### config.mk
export PLATFORM = ihp-sg13g2
export DESIGN_NAME = sensor_monitor_n
export DESIGN_NICKNAME = d
export VERILOG_FILES = /design/src/rtl/sensor_monitor_n.sv
export SDC_FILE = /design/constraint.sdc
export NUM_CORES = 1
export LEC_CHECK = 0
export ABC_AREA = 0
export BUFFER_PORTS_ARGS = -buffer_cell sg13g2_buf_2
export CAP_MARGIN = 10
export CORE_MARGIN = 20
export CORE_UTILIZATION = 51
export CTS_BUF_LIST = sg13g2_buf_2 sg13g2_buf_4 sg13g2_buf_8
export CTS_CLUSTER_SIZE = 4
export DETAILED_ROUTE_END_ITERATION = 10
export PLACE_DENSITY = 0.77
export RECOVER_POWER = 50
export SLEW_MARGIN = 40
export SYNTH_ARGS = -nofsm -noshare
export SYNTH_HDL_FRONTEND = slang
export SYNTH_SLANG_ARGS = --single-unit
export TNS_END_PERCENT = 10
### constraint.sdc
create_clock -name clk -period 0.9 [get_ports clk]
set_input_delay 0.18 -clock clk [delete_from_list [all_inputs] [get_ports clk]]
set_output_delay 0.18 -clock clk [all_outputs]
set_load 0.03 [all_outputs]
### src/rtl/sensor_monitor_n.sv
// N-channel sensor monitor: per-channel synchroniser and debouncer, status LEDs, V_sense,
// and an alarm FSM with recovery hold, sticky fault flags and a saturating fault-event counter.
module sensor_monitor_n #(
    parameter int N_SENSORS       = 3,
    parameter int DEBOUNCE_CYCLES = 4,
    parameter int RECOVER_CYCLES  = 8,
    parameter int CNT_W           = 8
) (
    input  logic                 clk,
    input  logic                 rst,
    input  logic [N_SENSORS-1:0] chaves_sensores,
    input  logic [N_SENSORS-1:0] sensor_en,
    input  logic                 clear_faults,
    output logic [N_SENSORS-1:0] leds,
    output logic                 V_sense,
    output logic                 alarm,
    output logic [1:0]           state,
    output logic [N_SENSORS-1:0] fault_latched,
    output logic [CNT_W-1:0]     fault_events
);

    localparam int DB_W = (DEBOUNCE_CYCLES > 1) ? $clog2(DEBOUNCE_CYCLES) : 1;
    localparam int RC_W = (RECOVER_CYCLES > 1) ? $clog2(RECOVER_CYCLES) : 1;
    localparam logic [DB_W-1:0]  DB_LAST = DB_W'(DEBOUNCE_CYCLES - 1);
    localparam logic [RC_W-1:0]  RC_LAST = RC_W'(RECOVER_CYCLES - 1);
    localparam logic [CNT_W-1:0] CNT_MAX = '1;

    typedef enum logic [1:0] {
        ST_NORMAL  = 2'b00,
        ST_ALARM   = 2'b01,
        ST_RECOVER = 2'b10
    } state_t;

    logic [N_SENSORS-1:0] sync_1;
    logic [N_SENSORS-1:0] sync_2;
    logic [N_SENSORS-1:0] stable;
    logic [DB_W-1:0]      db_cnt [N_SENSORS];
    logic [N_SENSORS-1:0] fault_now;

    state_t          state_q;
    state_t          state_d;
    logic [RC_W-1:0] rcnt_q;
    logic [RC_W-1:0] rcnt_d;
    logic            alarm_event;

    // Two-flop synchroniser; reset to the healthy level so nothing faults out of reset.
    always_ff @(posedge clk) begin
        if (rst) begin
            sync_1 <= '1;
            sync_2 <= '1;
        end else begin
            sync_1 <= chaves_sensores;
            sync_2 <= sync_1;
        end
    end

    // A new level is accepted only after it has differed from the stable level on
    // DEBOUNCE_CYCLES consecutive edges; any return to the old level restarts the run.
    always_ff @(posedge clk) begin
        if (rst) begin
            stable <= '1;
            for (int i = 0; i < N_SENSORS; i++) begin
                db_cnt[i] <= '0;
            end
        end else begin
            for (int i = 0; i < N_SENSORS; i++) begin
                if (sync_2[i] == stable[i]) begin
                    db_cnt[i] <= '0;
                end else if (db_cnt[i] == DB_LAST) begin
                    stable[i] <= sync_2[i];
                    db_cnt[i] <= '0;
                end else begin
                    db_cnt[i] <= db_cnt[i] + 1'b1;
                end
            end
        end
    end

    assign leds      = stable;
    assign fault_now = sensor_en & ~stable;
    assign V_sense   = |fault_now;

    always_ff @(posedge clk) begin
        if (rst) begin
            state_q <= ST_NORMAL;
            rcnt_q  <= '0;
        end else begin
            state_q <= state_d;
            rcnt_q  <= rcnt_d;
        end
    end

    always_comb begin
        state_d     = state_q;
        rcnt_d      = rcnt_q;
        alarm_event = 1'b0;
        unique case (state_q)
            ST_NORMAL: begin
                if (V_sense) begin
                    state_d     = ST_ALARM;
                    alarm_event = 1'b1;
                end
            end
            ST_ALARM: begin
                if (!V_sense) begin
                    state_d = ST_RECOVER;
                    rcnt_d  = '0;
                end
            end
            ST_RECOVER: begin
                if (V_sense) begin
                    state_d     = ST_ALARM;
                    alarm_event = 1'b1;
                end else if (rcnt_q == RC_LAST) begin
                    state_d = ST_NORMAL;
                end else begin
                    rcnt_d = rcnt_q + 1'b1;
                end
            end
            default: begin
                state_d = ST_NORMAL;
            end
        endcase
    end

    assign state = state_q;
    assign alarm = (state_q != ST_NORMAL);

    // A fault present in the clear cycle wins over the clear, and an event in the
    // clear cycle is the first count of the new epoch.
    always_ff @(posedge clk) begin
        if (rst) begin
            fault_latched <= '0;
            fault_events  <= '0;
        end else begin
            fault_latched <= fault_now | (fault_latched & ~{N_SENSORS{clear_faults}});
            if (clear_faults) begin
                fault_events <= alarm_event ? CNT_W'(1) : '0;
            end else if (alarm_event && (fault_events != CNT_MAX)) begin
                fault_events <= fault_events + 1'b1;
            end
        end
    end

endmodule

==> reports/results.ini, run 1 <==
[setup_path]
timing.rr.start=leds[2]
critPathRequiredTime_ns=0.98
critPathBufInv=2
critPathArrivalTime_ns=1.11
worstPathCellList=nand2b_1, and3_2, buf_2, buf_2, nand3_1, a221oi_1
cpLargestDelayFamily=simple AND/OR/NAND/NOR gates
cp-start-kind=register
end_kind=register
cpMostUsedCell=buf_2
r2r_cells=6
reg2reg_slack_ns=-0.13
max_stage_delay_ns=0.19
path_max_fanout=4
path_class=reg2reg
crit_slowest_cell=dfrbpq_2
timing.rr.end=rcnt_q[0]

[sta]
rsz0062_at_grt=yes
tightest_slew_ns=0.1662
hold_ws_ns=0.1266
finalHoldViolations=0
setup_slack_ns=-0.1297
setup_viol=10
fin_crit_sh_pct=114.4
slew_headroom_pct=93.37
max_freq_ghz=0.9712
drv_fanout=0
final_max_slew_viol_count=0
finalSetupTns_ns=-0.6362
skew_ns=0.004216
period_needed_ns=1.030

[floorplan]
fp.dieW_um=112.1
die_height_um=112.1
rows=18
io_pins=27
start_util_pct=54.47
die_area_mm2=0.01257
n_tap_cell=0
core_mm2=0.004866

[place]
gp_congestion=0.4929
hpwl_mm=3.680
pre_cts_slack_ns=-0.07340
port_buffers=26

[drt]
wl_metal4_um=63
routed_via_density=5.107
antenna_left=0
drc=0
dr.pass1.iters=4
wl_mm=4.674
routedLengthmetal2_mm=2.798
wl_per_cell_um=19.97
vias=1195
drt_iter0_markers=53
dr_wl_metal3_mm=1.812

[clocking]
cts_made_buffers=9
insertion_delay_ns=0.22
cts-root-buf=buf_4
cts_buffer_depth=2
htree_num_levels=3
hold_buffers=0
clkSinkCount=31
cts_tree=done
path_clk_slew_ns=0.04

[pwr]
peakVddDrop_uv=4517
power_density_mw_per_mm2=758.6
p_sw_share_pct=14.04
p_total_w=0.002736
pwr-share-clk_pct=30.5
p_int_w=0.002352
total_leakage_power_nw=100.1
seqPwrFrac_pct=67.3
p_comb_share_pct=2.2
p_switching_w=0.0003842

[finish]
antenna_cells=0
final_layout_size_suffix_gt1_share_pct=28.63
final_util_pct=74.12
regArea_mm2=0.001533
final_common_cell=buf_2
fillCellCount=223
area_growth_pct=36.07
nets=238
final_cell_mix=buf_2, tiehi, dfrbpq_1, buf_1, nand2_1
multi_input_area_mm2=0.001036

[yosys]
synthCells=144
synth.yosys.seq_area_share_pct=57.29
yosysWarnings=1
syn_area_per_cell_um2=18.41
ys.flop_type=dfrbpq_1
synth-seq-cells=31
synth_top_area_share_pct=57.29
synth_top_area_cell=dfrbpq_1
syn_area_mm2=0.002651
synth.distinct_cells=28
synthTopCellsByArea=dfrbpq_1, nor3_1, mux2_1

[global_route]
grt-ovfl-total=0
track_usage_pct=5.685
grt_max_degree=9
antenna_found_initial=0
grt_pass1_wl_mm=7.653
grt_pass1_vias=1265

[outcome]
violations=setup timing
status=complete, but fails checks

[hold_path]
hold_path_end=sync_1[1]
hold_class=in2reg
holdPathStages=2
min-delay-start=chaves_sensores[1]

[flow_run]
maxCapViolations=0

==> area by class of cell <==
cell class | count | share of cell area (%)
clock buffers | 15 | 5.131
clock inverters | 1 | 0.1509
inverters | 9 | 1.559
multi-input cells | 96 | 28.72
flip-flops and latches | 31 | 42.51
tie cells | 31 | 6.237
repair buffers | 51 | 15.69
==> Yosys cell counts (2+ instances only) <==
cell type   n
mux2_1      6
nor3_1     13
and4_1      2
nand2b_1    3
nor4_1      5
nand3_1     3
inv_1       8
nand2_1    13
xnor2_1     7
and2_1      3
nand4_1     3
or2_1      10
a21oi_1    11
nor2_1      6
dfrbpq_1   31
and3_1      2
o21ai_1     2
buf_1       5
nor3_2      2
==> per-stage QoR <==
step	instance area [um^2]	cells
2_1_floorplan	2881	174
6_report	3607	234
3_5_place_dp	3242	215
5_1_grt	3607	234
4_1_cts	3531	234
3_3_place_gp	3242	215
==> per-layer routing <==
metal,share of wire (%),vias up,global-route usage (%)
Metal5,0,-,0
Metal4,1.3,0,0
Metal3,39,12,7.966
Metal2,60,522,15.85
Metal1,-,661,-
==> flip-flops by register name (all words and copies together), names as in the netlist <==
signal	cells
fault_latched	3
leds	3
sync_2	3
rcnt_q	3
sync_1	3
state	2
fault_events	8
db_cnt	6
==> how the worst max path moves through the flow <==
stage                 startpoint  cells after the start               to
detailed placement  sensor_en[1]                      5  fault_events[2]
global route             leds[2]                      6        rcnt_q[0]
global placement    sensor_en[0]                      5  fault_events[2]
floorplan                leds[1]                      5  fault_events[2]
CTS                      leds[2]                      5          V_sense
finish                   leds[2]                      6        rcnt_q[0]
==> kinds of logic (layout without fill, tap and decap cells) <==
kind of cell              after synthesis  count (layout)  synth area share [%]
other                                   1              31                0.2738
and+or+nand+nor                        67              67                 23.89
xor gates and xnor gates                7               7                 3.833
muxes                                   6               6                 4.107
AOI/OAI and AO/OA                      16              16                 5.885
buffers and inverters                  16              76                 4.723
DFF                                    31              31                 57.29
==> power groups by stage <==
stage / logic (W) / registers [W] / clock network [W]
6_report: 0.0000603 / 0.00184 / 0.000835
5_1_grt: 0.0000692 / 0.00184 / 0.000927
4_1_cts: 0.0000577 / 0.00184 / 0.000857
3_5_place_dp: 0.0000571 / 0.00186 / 0
3_3_place_gp: 0.0000546 / 0.00186 / 0
2_1_floorplan: 0.0000376 / 0.00186 / 0
==> repair_timing <==
action,CTS,global route
gates resized for setup,9,13
pin swaps,2,5
setup buffers,3,0
endpoints found under the setup margin,13,15
endpoints found under the hold margin,0,0
No activity file was read; power rests on OpenSTA's default activity.
==> run 2: changes to the inputs <==
CORE_MARGIN = 17   (was 20)
==> reports/results.ini, run 2 (synthesis gave the netlist of run 1 again) <==
[setup_path]
cpMostUsedCell=buf_8
path_class=reg2out
crit_slowest_cell=dfrbpq_2
critPathBufInv=3
critPathLaunch=leds[1]
max_stage_delay_ns=0.19
critPathCapture=V_sense
worstPathCellList=nand2b_1, and3_2, inv_4, buf_8, buf_8
end_kind=output pin
reg2reg_slack_ns=-0.13
cp-start-kind=register
critPathRequiredTime_ns=0.72
timing.rr.end=rcnt_q[0]
path_max_fanout=2
critPathArrivalTime_ns=0.85
timing.rr.start=leds[1]
cpLargestDelayFamily=simple AND/OR/NAND/NOR gates
path_depth=5
r2r_cells=6

[clocking]
cts_made_buffers=9
path_clk_slew_ns=0.04
clkSinkCount=31
htree_num_levels=3
cts_tree=done
cts-root-buf=buf_4
hold_buffers=0
cts_buffer_depth=2
insertion_delay_ns=0.22

[hold_path]
hold_class=in2reg

[global_route]
track_usage_pct=6.588
grt_pass1_wl_mm=7.855
grt_pass1_vias=1277
antenna_found_initial=0
grt-ovfl-total=0
grt_max_degree=9

[finish]
antenna_cells=0
final_layout_size_suffix_gt1_share_pct=28.63
largest_reg_flops=8
nets=239
area_growth_pct=34.98
top_register=fault_events
design_area_mm2=0.003578
reg_top3=fault_events: 8 flops, db_cnt: 6 flops
final_cell_mix=buf_2, tiehi, dfrbpq_1, buf_1, nand2_1
final_common_cell=buf_2

[place]
pre_cts_slack_ns=-0.1112
gp_congestion=0.4711
hpwl_mm=3.719
dpl-instance-area_mm2=0.003257
port_buffers=26

[sta]
final_max_slew_viol_count=0
rsz0062_at_grt=yes
tightest_slew_ns=0.1801
max_freq_ghz=0.9699
skew_ns=0.005399
finalSetupTns_ns=-0.7629
drv_fanout=0
setup_slack_ns=-0.1310
slew_headroom_pct=92.82
fin_crit_sh_pct=114.6
setup_viol=11
finalHoldViolations=0
period_needed_ns=1.031

[pwr]
peakVddDrop_uv=6868
power_density_mw_per_mm2=759.2
total_leakage_power_nw=100.9

[flow_run]
maxCapViolations=0

[drt]
dr_wl_metal3_mm=1.803
routedLengthmetal2_mm=2.951
antenna_left=0
vias=1248
drc=0
dr.pass1.iters=4
wl_mm=4.910
wl_metal4_um=155
routed_via_density=5.333
wl_per_cell_um=20.98
drt_iter0_markers=112

[floorplan]
n_tap_cell=0
start_util_pct=54.47
die_height_um=106.1
fp.dieW_um=106.1
io_pins=27
rows=18
core_mm2=0.004866
die_area_mm2=0.01126

[outcome]
status=complete, but fails checks
violations=setup timing

## run 2: cell type report
type	count	area, um^2
Clock inverter	1	5.443
Multi-Input combinational cell	96	1054
Sequential cell	31	1533
Tie cell	31	225.0
Timing Repair Buffer	52	529.8
Fill cell	233	1288
Clock buffer	14	176.0
Inverter	9	54.43
## run 2: worst min path at each step
stage / from / endpoint / slack (ns) / cells past startpoint
final: chaves_sensores[0] / sync_1[0] / 0.13 / 2
after global routing: chaves_sensores[0] / sync_1[0] / 0.10 / 2
after floorplan: db_cnt[2][0] / db_cnt[2][0] / 0.26 / 1
after global placement: db_cnt[2][0] / db_cnt[2][0] / 0.27 / 1
after detailed placement: sync_1[1] / sync_2[1] / 0.27 / 1
after CTS: chaves_sensores[0] / sync_1[0] / 0.12 / 2
## run 2: where the power goes
part	internal [W]	switching (W)	total, W
sequential	0.00184	0.00000542	0.00184
combinational	0.0000213	0.0000423	0.0000637
clock	0.000474	0.000337	0.000811
total	0.00233	0.000385	0.00272
## run 2: per-stage QoR
| step | util [%] | power (W) | hold slack, ns | std cells |
|---|---|---|---|---|
| final | 73.53 | 0.002716 | 0.1258 | 234 |
| after floorplan | - | 0.001897 | 0.2590 | 174 |
| after global placement | 66.93 | 0.001918 | 0.2684 | 216 |
| after detailed placement | 66.93 | 0.001922 | 0.2706 | 216 |
| after global routing | 73.53 | 0.002803 | 0.1024 | 234 |
| after CTS | 72.18 | 0.002732 | 0.1209 | 234 |
## run 2: metal layers
| layer | vias up | share of wire (%) | track usage (%) |
|---|---|---|---|
| Metal1 | 663 | - | - |
| Metal5 | - | 0 | 0 |
| Metal2 | 543 | 60 | 18.95 |
| Metal3 | 42 | 37 | 8.572 |
| Metal4 | 0 | 3.2 | 0.1747 |
## run 2: repair_timing
item,CTS,global route
hold endpoints to repair,0,0
setup buffers,3,0
setup endpoints to repair,13,15
resized for setup,11,9
pin swaps,4,8
